**config.mk**
```make
export PLATFORM = ihp-sg13g2
export DESIGN_NAME = div_unit
export DESIGN_NICKNAME = d
export VERILOG_FILES = /design/src/rtl/div_unit.sv
export SDC_FILE = /design/constraint.sdc
export NUM_CORES = 1
export LEC_CHECK = 0
export ABC_AREA = 1
export BUFFER_PORTS_ARGS = -buffer_cell sg13g2_buf_2
export CORE_ASPECT_RATIO = 1.5
export CORE_MARGIN = 20
export CORE_UTILIZATION = 55
export DETAILED_ROUTE_END_ITERATION = 8
export PLACE_DENSITY = 0.81
export SYNTH_ARGS = -nofsm -noshare
export SYNTH_HDL_FRONTEND = slang
export SYNTH_SLANG_ARGS = --single-unit
export TNS_END_PERCENT = 10
```
**constraint.sdc**
```tcl
create_clock -name i_clk -period 3.3 [get_ports i_clk]
set_input_delay 0.33 -clock i_clk [delete_from_list [all_inputs] [get_ports i_clk]]
set_output_delay 0.33 -clock i_clk [all_outputs]
set_load 0.01 [all_outputs]
```
**src/rtl/div_unit.sv**
```systemverilog
// Iterative RV32M divider (DIV/DIVU/REM/REMU) for the EX stage.
// Restoring division, one quotient bit per cycle, with single-cycle special cases.
module div_unit #(
  parameter int unsigned DATA_W = 32,
  parameter int unsigned CNT_W  = 5
) (
  input  logic              i_clk,
  input  logic              i_rst,
  input  logic              i_start,
  input  logic              i_flush,
  input  logic [1:0]        i_op,
  input  logic [DATA_W-1:0] i_rs1_data,
  input  logic [DATA_W-1:0] i_rs2_data,
  input  logic [4:0]        i_rd_addr,
  output logic              o_stall,
  output logic              o_busy,
  output logic              o_valid,
  output logic [DATA_W-1:0] o_result,
  output logic [4:0]        o_rd_addr
);

  localparam logic [DATA_W-1:0] MIN_NEG  = {1'b1, {(DATA_W-1){1'b0}}};
  localparam logic [DATA_W-1:0] ALL_ONES = '1;
  localparam logic [CNT_W-1:0]  LAST_CNT = CNT_W'(DATA_W - 1);

  typedef enum logic [1:0] {S_IDLE, S_CALC, S_FIX, S_DONE} state_t;

  state_t             state, state_n;
  logic [1:0]         op_q;
  logic               neg1_q, neg2_q;
  logic [DATA_W-1:0]  quot_q, dvs_q, rem_q;
  logic [CNT_W-1:0]   cnt_q;

  logic               accept_c, signed_op_c, div_zero_c, ovf_c, special_c;
  logic [DATA_W-1:0]  special_res_c, abs1_c, abs2_c, fix_res_c;
  logic [DATA_W:0]    shifted_c, diff_c;
  logic               ge_c, last_step_c, q_neg_c, r_neg_c;

  // Request decode and special-case detection on the raw operands
  always_comb begin
    accept_c    = (state == S_IDLE) && i_start && !i_flush;
    signed_op_c = !i_op[0];
    div_zero_c  = (i_rs2_data == '0);
    ovf_c       = signed_op_c && (i_rs1_data == MIN_NEG) && (i_rs2_data == ALL_ONES);
    special_c   = div_zero_c || ovf_c;
    if (div_zero_c)
      special_res_c = i_op[1] ? i_rs1_data : ALL_ONES;
    else
      special_res_c = i_op[1] ? '0 : MIN_NEG;
    abs1_c = (signed_op_c && i_rs1_data[DATA_W-1]) ? -i_rs1_data : i_rs1_data;
    abs2_c = (signed_op_c && i_rs2_data[DATA_W-1]) ? -i_rs2_data : i_rs2_data;
  end

  // Restoring step: guard bit keeps the trial subtract exact
  always_comb begin
    shifted_c   = {rem_q, quot_q[DATA_W-1]};
    diff_c      = shifted_c - {1'b0, dvs_q};
    ge_c        = (shifted_c >= {1'b0, dvs_q});
    last_step_c = (cnt_q == LAST_CNT);
  end

  // Sign correction of the magnitude result
  always_comb begin
    q_neg_c   = (op_q == 2'b00) && (neg1_q != neg2_q);
    r_neg_c   = (op_q == 2'b10) && neg1_q;
    if (op_q[1])
      fix_res_c = r_neg_c ? -rem_q : rem_q;
    else
      fix_res_c = q_neg_c ? -quot_q : quot_q;
  end

  always_ff @(posedge i_clk or posedge i_rst) begin
    if (i_rst) state <= S_IDLE;
    else       state <= state_n;
  end

  // Flush overrides every transition
  always_comb begin
    state_n = state;
    o_stall = accept_c || (state == S_CALC) || (state == S_FIX);
    if (i_flush) begin
      state_n = S_IDLE;
    end else begin
      case (state)
        S_IDLE: if (i_start) state_n = special_c ? S_DONE : S_CALC;
        S_CALC: if (last_step_c) state_n = S_FIX;
        S_FIX:  state_n = S_DONE;
        S_DONE: state_n = S_IDLE;
        default: state_n = S_IDLE;
      endcase
    end
  end

  always_ff @(posedge i_clk or posedge i_rst) begin
    if (i_rst) begin
      op_q      <= '0;
      neg1_q    <= 1'b0;
      neg2_q    <= 1'b0;
      quot_q    <= '0;
      dvs_q     <= '0;
      rem_q     <= '0;
      cnt_q     <= '0;
      o_result  <= '0;
      o_rd_addr <= '0;
      o_valid   <= 1'b0;
      o_busy    <= 1'b0;
    end else begin
      o_valid <= (state_n == S_DONE);
      o_busy  <= (state_n != S_IDLE);
      case (state)
        S_IDLE: begin
          if (accept_c) begin
            op_q      <= i_op;
            neg1_q    <= i_rs1_data[DATA_W-1];
            neg2_q    <= i_rs2_data[DATA_W-1];
            quot_q    <= abs1_c;
            dvs_q     <= abs2_c;
            rem_q     <= '0;
            cnt_q     <= '0;
            o_rd_addr <= i_rd_addr;
            if (special_c) o_result <= special_res_c;
          end
        end
        S_CALC: begin
          quot_q <= {quot_q[DATA_W-2:0], ge_c};
          rem_q  <= ge_c ? diff_c[DATA_W-1:0] : shifted_c[DATA_W-1:0];
          cnt_q  <= cnt_q + CNT_W'(1);
        end
        S_FIX: begin
          if (!i_flush) o_result <= fix_res_c;
        end
        default: ;
      endcase
    end
  end

endmodule

```
==> results of run 1 <==
## cells by family after synthesis
group / synth area share (%)
muxes: 0.555
and+or+nand+nor: 29.1
AOI/OAI and AO/OA: 18.3
xor gates and xnor gates: 6.96
buffers and inverters: 8.61
DFF: 36.5
## worst max-delay path by stage
stage and end:
2_1_floorplan o_result[27], 3_3_place_gp o_result[15], 3_5_place_dp o_result[17], 4_1_cts rem_q[20], 5_1_grt o_result[6], 6_report o_result[28]
## metrics by stage
step	setup TNS [ns]	power [uW]	instance area [sq um]
global route	-14.73	7850	23700
floorplan	0	4670	19600
global placement	-5.19	5070	21400
finish	-5.59	7480	23700
detailed placement	-9.29	5150	21400
CTS	0	7260	23000
## per-layer routing
layer / vias to the layer above / routed length [microns] / GRT usage [%] / part of all wire, %
Metal5: - / 25 / 0 / 0.058
Metal4: 12 / 3200 / 0.509 / 7.4
Metal3: 527 / 17600 / 15.9 / 41
Metal2: 4964 / 22600 / 27.4 / 52
Metal1: 5746 / - / - / -
## power breakdown
part | internal, uW | switching, uW
sequential | 2900 | 275
combinational | 992 | 1230
clock | 1450 | 641
## what timing repair did
item                       in CTS  in global routing
setup buffers                   1                 26
gates resized for setup         1                 80
setup endpoints to repair      28                 68
pin swaps                       0                 30
gates cloned                    0                  0
## layout make-up
type | instances | area [sq um]
clock buffer | 49 | 1500
clock inverter | 14 | 76.2
multi-input combinational | 1139 | 10900
fill | 1689 | 11100
timing repair buffer | 356 | 3270
inverter | 129 | 789
sequential | 146 | 7150
## worst reg2reg max path: cells and delay by family, from the launching register on
| kind | cells | stage delay, ns |
|---|---|---|
| xor+xnor | 1 | 0.07 |
| flops | 1 | 0.22 |
| compound gates | 6 | 0.58 |
| simple gates | 21 | 2.11 |
| buf+inv | 4 | 0.22 |
## registers in the layout (all words and copies together) (netlist names)
register and count:
dvs_q 32, o_result 32, quot_q 32, rem_q 32
cnt_q 5, o_rd_addr 5, op_q 2, state 2
neg1_q 1, neg2_q 1, o_busy 1, o_valid 1
## cells in the final DEF, fill, tap and decap left out, types with 8 or more instances in the layout
cell,instances
a22oi_1,47
buf_8,51
nor2_2,40
o21ai_1,167
nand2b_1,54
inv_2,16
nand2_1,193
xor2_1,28
dfrbpq_1,145
inv_1,119
a21oi_2,8
buf_16,20
buf_1,211
nand2b_2,18
buf_2,119
a21oi_1,149
nor2_1,140
nand3_1,92
nand2_2,44
nand4_1,10
nand3b_1,35
nor2b_1,13
xnor2_1,66
==> impl_metrics.json, run 1 <==
{
  "fin_cells": 1833,
  "drv_cap": 0,
  "gp_congestion": 0.514,
  "avgRoutedWirePerCell_microns": 23.7,
  "reg2reg_depth": 32,
  "crit_family": "simple AND/OR/NAND/NOR gates",
  "fin_util_pct": 68.1,
  "drt-pass1-iter-count": 5,
  "nets": 1896,
  "synth-seq-cells": 146,
  "crit_cells": 34,
  "synth_ff_type": "dfrbpq_1",
  "crit_arrival_ns": 3.74,
  "syn_area_per_cell_sq_um": 13.1,
  "syn_nets": 1574,
  "grt_pass1_wl_microns": 66800,
  "slew_headroom_pct": 80.3,
  "cts.sinks": 146,
  "cts-root-buf": "buf_8",
  "routed_via_density": 6.14,
  "critPathRequiredTime_ns": 3.53,
  "hold_viol": 0,
  "slowest_stage": "nand2_2",
  "drive_gt1_share_pct": 18.4,
  "cts_tree": "done",
  "violations": "max-fanout violations, negative setup slack",
  "static-leakage-power_uw": 0.864,
  "start_kind": "input pin",
  "synth_common_cells": "nand2_1 (221), o21ai_1 (167), a21oi_1 (152)",
  "worst-path-buf-inv": 4,
  "syn_to_final_growth_pct": 20.9,
  "cts_buffers": 49,
  "grtUsageTotal_pct": 10.7,
  "die_h_microns": 271,
  "maxSlewViolCount": 0,
  "ff2ff_setup_slack_ns": -0.04,
  "dieArea_sq_um": 52700,
  "yosys-top-cells-area": "dfrbpq_1 (36%), nand2_1 (8.2%), o21ai_1 (7.7%), a21oi_1 (7.0%), nor2_1 (5.3%)",
  "ir_drop_mv": 4.38,
  "routed_wl_microns": 43500,
  "yosysUniqueCellTypes": 39,
  "min_to": "state[0]",
  "drv_fanout": 1,
  "grt_max_degree": 17,
  "die_w_microns": 194,
  "crit_path_end_kind": "flip-flop",
  "cp_max_fo": 5,
  "row_count": 60,
  "setup_viol": 33,
  "cts_buffer_depth": 3,
  "grt_pass1_vias": 10600,
  "regToRegEndpoint": "o_result[31]",
  "slowest_delay_ns": 0.20,
  "initial_core_util_pct": 56.3,
  "rsz0062_at_grt": "yes",
  "critPathKind": "input pin to flip-flop",
  "hold_path_class": "input pin to flip-flop",
  "clock.fmax_mhz": 285,
  "yosysWarnings": 1,
  "yosysSeqAreaShare_pct": 36.5,
  "setup_ws_ns": -0.212,
  "hold_path.startpoint": "i_flush",
  "synth_top_cell_area_share_pct": 36.5,
  "grt_overflow": 0,
  "h-tree-depth": 5,
  "min_path_cells": 2,
  "yosysMostFrequentCell": "nand2_1",
  "nWellTaps": 0,
  "hold_buffers": 0,
  "skew_ns": 0.0113,
  "grt_antenna_before_repair": 0,
  "drc": 0,
  "status": "complete, but fails checks",
  "critPathMostFrequentCell": "nor2_2",
  "netlist_area_sq_um": 19600,
  "yosys.area.top_type": "dfrbpq_1",
  "dp_slack_ns": -0.330,
  "startpoint": "i_rs1_data[0]",
  "dp.cells": 1744,
  "cts.clk_slew.worst_paths_ns": 0.02,
  "coreArea_sq_um": 34800,
  "hpwl_microns": 33400,
  "timing.final.crit_share_pct": 106,
  "port_buffers": 114,
  "drtIter0Drc": 820,
  "vias": 11200,
  "period_needed_ns": 3.51,
  "antenna_cells": 0,
  "clock_latency_ns": 0.37,
  "p_per_area_nw_per_um2": 316,
  "netlist_instances": 1499,
  "r2r-start": "rem_q[1]",
  "ioPinCount": 115,
  "worst_slew_pin_slew_ns": 0.495,
  "worst_hold_slack_ns": 0.144,
  "ant_nets": 0
}
(Power assumes the default switching activity.)
==> run 2, diff against run 1 <==
--- a/config.mk
+++ b/config.mk
@@ -5,7 +5,6 @@
 export SDC_FILE = /design/constraint.sdc
 export NUM_CORES = 1
 export LEC_CHECK = 0
-export ABC_AREA = 1
 export BUFFER_PORTS_ARGS = -buffer_cell sg13g2_buf_2
 export CORE_ASPECT_RATIO = 1.5
 export CORE_MARGIN = 20
==> run 2 against run 1 <==
Compared with the run above: the flow finishes with violations (max-fanout violations); utilization decreased by 4.6 points; clock skew decreased by 0.0027 ns; final area decreased by 6.7%.
==> impl_metrics.json, run 2 <==
{
  "status": "complete, but fails checks",
  "violations": "max-fanout violations",
  "cts_tree": "done",
  "period_needed_ns": 2.88,
  "synth_ff_type": "dfrbpq_1",
  "yosysUniqueCellTypes": 33,
  "avgRoutedWirePerCell_microns": 25.4,
  "cts-root-buf": "buf_8",
  "ir_drop_mv": 11.3,
  "r2r-start": "quot_q[31]",
  "drc": 0,
  "dieArea_sq_um": 52700,
  "postCtsSetupRepairBufs": 0,
  "hold_viol": 0,
  "wl_metal2_microns": 21000,
  "hpwl_microns": 32300,
  "cts_buffer_depth": 3,
  "grt_overflow": 0,
  "antenna_cells": 0,
  "ff2ff_setup_slack_ns": 0.52,
  "total_power_uw": 7880,
  "final_common_cell": "o21ai_1",
  "routed_via_density": 6.51,
  "drv_cap": 0,
  "routed_wl_microns": 40800,
  "grt_max_degree": 17,
  "setup-tns-final_ns": 0,
  "netlist_area_sq_um": 19600,
  "critPathKind": "input pin to flip-flop",
  "h-tree-depth": 5,
  "slew_headroom_pct": 78.4,
  "synth_top_cell_area_share_pct": 36.5,
  "hold_path_class": "input pin to flip-flop",
  "critPathRequiredTime_ns": 3.54,
  "synth-seq-cells": 146,
  "die_w_microns": 194,
  "crit_chain": "buf_2 > nor4_1 > nor2b_1 > nand4_1 > nor4_1 > nand2_1 > nor4_1 > and3_1 > nor2b_1 > nor2b_1 > a21oi_2 > nor3_2 > buf_1 > buf_1 > nor2_1 > a21oi_1",
  "clock.fmax_mhz": 347,
  "rsz0062_at_grt": "no",
  "post_cts_resized": 0,
  "drt-pass1-iter-count": 6,
  "worst-path-buf-inv": 3,
  "cts.clk_slew.worst_paths_ns": 0.03,
  "cts.sinks": 146,
  "clock_latency_ns": 0.37,
  "yosysWarnings": 1,
  "synth_common_cells": "o21ai_1 (195), nand2_1 (169), dfrbpq_1 (146)",
  "ant_nets": 0,
  "syn_area_per_cell_sq_um": 13.8,
  "regToRegEndpoint": "rem_q[27]",
  "setup_viol": 0,
  "worst_slew_pin_slew_ns": 0.541,
  "crit_family": "simple AND/OR/NAND/NOR gates",
  "port_buffers": 114,
  "maxSlewViolCount": 0,
  "yosysSeqAreaShare_pct": 36.5,
  "cp_max_fo": 8,
  "drv_fanout": 1,
  "drive_gt1_share_pct": 10.9,
  "skew_ns": 0.00861,
  "die_h_microns": 271,
  "initial_core_util_pct": 56.3,
  "endpoint": "o_result[2]",
  "drtIter0Drc": 748,
  "grt_antenna_before_repair": 0,
  "top_layer_used": "Metal5",
  "timing.final.crit_share_pct": 87.4,
  "static-leakage-power_uw": 0.930,
  "p_per_area_nw_per_um2": 357,
  "slowest_delay_ns": 0.30,
  "syn_to_final_growth_pct": 12.8,
  "reg2reg_depth": 14,
  "nets": 1665,
  "nWellTaps": 0,
  "netlist_instances": 1424,
  "yosys.area.top_type": "dfrbpq_1",
  "yosysMostFrequentCell": "o21ai_1",
  "ioPinCount": 115,
  "slowest_stage": "nor4_1",
  "layout_common_cells": "o21ai_1 (195), nand2_1 (169), dfrbpq_1 (146)",
  "crit_arrival_ns": 3.12,
  "syn_nets": 1499,
  "startpoint": "i_rs1_data[10]",
  "hold_buffers": 0,
  "route.metal3.wl_microns": 17100,
  "cts_buffers": 49,
  "crit_cells": 16,
  "grt_pass1_wl_microns": 64600,
  "row_count": 60,
  "coreArea_sq_um": 34800,
  "crit_path_end_kind": "flip-flop",
  "start_kind": "input pin",
  "vias": 10400,
  "wl_metal4_microns": 2600,
  "yosys-top-cells-area": "dfrbpq_1 (36%), o21ai_1 (9.0%), xnor2_1 (8.1%), nand2_1 (6.3%), xor2_1 (5.1%)",
  "grt_pass1_vias": 9997,
  "gp_congestion": 0.547,
  "grtUsageTotal_pct": 10.4
}
run 2: final cells by class:
class / count / area [sq um]
Clock inverter: 14 / 76.2
Inverter: 71 / 386
Multi-Input combinational cell: 1079 / 11000
Timing Repair Buffer: 243 / 2020
Sequential cell: 146 / 7150
Clock buffer: 49 / 1500
Fill cell: 1794 / 12700
run 2: how the worst min path moves through the flow:
| stage | to | slack [ns] | depth (start not counted) | from |
|---|---|---|---|---|
| final | o_rd_addr[0] | 0.15 | 2 | i_rd_addr[0] |
| after global routing | o_rd_addr[0] | 0.12 | 2 | i_rd_addr[0] |
| after global placement | o_result[19] | 0.29 | 2 | o_result[19] |
| after CTS | o_rd_addr[0] | 0.13 | 2 | i_rd_addr[0] |
| after detailed placement | o_result[18] | 0.29 | 2 | o_result[18] |
| after floorplan | dvs_q[16] | 0.27 | 2 | dvs_q[16] |
run 2: per-stage QoR:
step | instances | area, sq um | hold slack [ns] | utilization, % | worst slack [ns]
floorplan | 1424 | 19600 | 0.270 | - | 0.273
global placement | 1539 | 20500 | 0.290 | 58.9 | 0.281
detailed placement | 1539 | 20500 | 0.291 | 58.9 | 0.140
CTS | 1602 | 22100 | 0.131 | 63.5 | 0.519
global route | 1602 | 22100 | 0.115 | 63.5 | 0.281
finish | 1602 | 22100 | 0.149 | 63.5 | 0.416
run 2: power breakdown:
group	internal [uW]	switching [uW]	total, uW
Combinational	1110	1370	2480
Sequential	2930	382	3310
Clock	1450	646	2090
Total	5480	2400	7880
run 2: logic make-up (layout without fill, tap and decap cells):
| kind of cell | after synthesis | in the layout | share of synthesized area [%] |
|---|---|---|---|
| flip-flops | 146 | 146 | 36.5 |
| AO/OA/AOI/OAI | 346 | 346 | 17.2 |
| XOR/XNOR | 178 | 178 | 13.2 |
| buffers and inverters | 199 | 377 | 7.58 |
| AND/OR/NAND/NOR | 531 | 531 | 23.3 |
| multiplexers | 24 | 24 | 2.22 |
run 2: routing by layer:
metal   track usage [%]  vias to the layer above
Metal5                0                        -
Metal4            0.926                       10
Metal3             15.4                      409
Metal2             26.3                     4721
Metal1                -                     5285
==> run 3, diff against run 2 <==
--- a/config.mk
+++ b/config.mk
@@ -10,7 +10,7 @@
 export CORE_MARGIN = 20
 export CORE_UTILIZATION = 55
 export DETAILED_ROUTE_END_ITERATION = 8
-export PLACE_DENSITY = 0.81
+export PLACE_DENSITY = 0.79
 export SYNTH_ARGS = -nofsm -noshare
 export SYNTH_HDL_FRONTEND = slang
 export SYNTH_SLANG_ARGS = --single-unit
==> run 3 against run 2 <==
Compared with the run above: the flow still finishes with violations (max-fanout violations); non-clock buffer count shrank 7; utilization decreased by 0.14 points; global-route usage decreased by 0.15 points; maximum frequency is 0.29% higher.
==> impl_metrics.json, run 3 (synthesized netlist as in run 2, its figures left out) <==
{
  "drv_cap": 0,
  "clock.fmax_mhz": 348,
  "cts_buffers": 49,
  "grt_max_degree": 17,
  "hold_viol": 0,
  "routed_wl_microns": 40700,
  "hold_path_class": "input pin to flip-flop",
  "cts_buffer_depth": 3,
  "violations": "max-fanout violations",
  "cp_max_fo": 6,
  "postCtsSetupRepairBufs": 0,
  "antenna_cells": 0,
  "coreArea_sq_um": 34800,
  "worst_hold_slack_ns": 0.156,
  "crit_path_end_kind": "flip-flop",
  "status": "complete, but fails checks",
  "period_needed_ns": 2.88,
  "initial_core_util_pct": 56.3,
  "grtUsageTotal_pct": 10.2,
  "post_cts_resized": 0,
  "final_common_cell": "o21ai_1",
  "layout_common_cells": "o21ai_1 (195), nand2_1 (169), dfrbpq_1 (146)",
  "grt_antenna_before_repair": 0,
  "critPathMostFrequentCell": "nand4_1",
  "row_count": 60,
  "setup-tns-final_ns": 0,
  "syn_to_final_growth_pct": 12.5,
  "die_h_microns": 271,
  "grt_pass1_vias": 10000,
  "dieArea_sq_um": 52700,
  "drc": 0,
  "hold_buffers": 0,
  "crit_arrival_ns": 3.12,
  "avgRoutedWirePerCell_microns": 25.5,
  "setup_ws_ns": 0.424,
  "setup_viol": 0,
  "skew_ns": 0.00869,
  "cts.sinks": 146,
  "static-leakage-power_uw": 0.926,
  "drive_gt1_share_pct": 11.0,
  "cts-root-buf": "buf_8",
  "drt-pass1-iter-count": 4,
  "nets": 1658,
  "placed_area_sq_um": 20500,
  "p_per_area_nw_per_um2": 355,
  "crit_family": "simple AND/OR/NAND/NOR gates",
  "die_w_microns": 194,
  "nFillCells": 1835,
  "slew_headroom_pct": 78.2,
  "timing.final.crit_share_pct": 87.1,
  "h-tree-depth": 5,
  "nWellTaps": 0,
  "vias": 10300,
  "worst-path-buf-inv": 1,
  "ioPinCount": 115,
  "critPathKind": "flip-flop to flip-flop",
  "cts.clk_slew.worst_paths_ns": 0.03,
  "ir_drop_mv": 18.6,
  "rsz0062_at_grt": "no",
  "clock_latency_ns": 0.37,
  "ant_nets": 0,
  "grt_pass1_wl_microns": 63500,
  "routed_via_density": 6.45,
  "hpwl_microns": 32100,
  "slowest_stage": "nor4_1",
  "multi_input_area_sq_um": 11000,
  "critPathRequiredTime_ns": 3.54,
  "slowest_delay_ns": 0.38,
  "worst_slew_pin_slew_ns": 0.546,
  "crit_chain": "nor2b_1 > a221oi_1 > nand4_1 > a21oi_2 > nor4_1 > or4_1 > o21ai_1 > buf_1 > a21oi_1 > nor4_1 > a21oi_1 > nor2_1 > nand4_1 > nand4_1",
  "maxSlewViolCount": 0,
  "seqCellArea_sq_um": 7150,
  "drv_fanout": 1,
  "start_kind": "flip-flop",
  "port_buffers": 114,
  "drtIter0Drc": 652,
  "design_area_sq_um": 22100,
  "dp_slack_ns": 0.210,
  "cts_tree": "done",
  "grt_overflow": 0,
  "gp_congestion": 0.522
}
run 3: changes by cell type in the layout (fill, tap and decap cells not counted), sizes merged:
cell / previous run / this run
buf: 292 / 285
run 3: final timing paths:
check,slack (ns),cells past startpoint,endpoint,startpoint
min in group asynchronous,0.35,2,o_result[31],i_rst
hold reg to reg,0.30,2,o_result[25],o_result[25]
setup reg to reg,0.42,14,rem_q[27],quot_q[31]
setup / recovery,0.42,14,rem_q[27],quot_q[31]
hold / removal,0.16,2,o_rd_addr[0],i_rd_addr[0]
max in group asynchronous,2.15,5,o_result[0],i_rst
run 3: layout make-up:
class / count / share of cell area [%]
clock buffers: 49 / 6.82
clock inverters: 14 / 0.345
inverters: 71 / 1.75
multi-input cells: 1079 / 49.7
flip-flops and latches: 146 / 32.4
repair buffers: 236 / 8.95
run 3: metrics by stage:
step | utilization [%] | cells | power, uW
floorplan | - | 1424 | 5180
finish | 63.3 | 1595 | 7840
CTS | 63.3 | 1595 | 7820
global route | 63.3 | 1595 | 8240
global placement | 58.8 | 1532 | 5630
detailed placement | 58.8 | 1532 | 5710
run 3: power by group:
part	internal [uW]	switching [uW]
clock network	1450	650
logic	1080	1350
registers	2930	385
run 3: worst reg2reg max path: stages (launching register included):
cell and delay, ns:
dfrbpq_1 0.25, nor2b_1 0.15, a221oi_1 0.21, nand4_1 0.32, a21oi_2 0.16, nor4_1 0.08
or4_1 0.28, o21ai_1 0.16, buf_1 0.16, a21oi_1 0.09, nor4_1 0.38, a21oi_1 0.15
nor2_1 0.15, nand4_1 0.16, nand4_1 0.07
run 3: per-layer routing:
metal | global-route usage [%] | share of wire [%] | up-vias | wire [microns]
Metal1 | - | - | 5262 | -
Metal2 | 25.8 | 52 | 4638 | 21000
Metal3 | 15.2 | 42 | 376 | 17000
Metal4 | 0.960 | 6.7 | 12 | 2730
Metal5 | 0 | 0.11 | - | 44
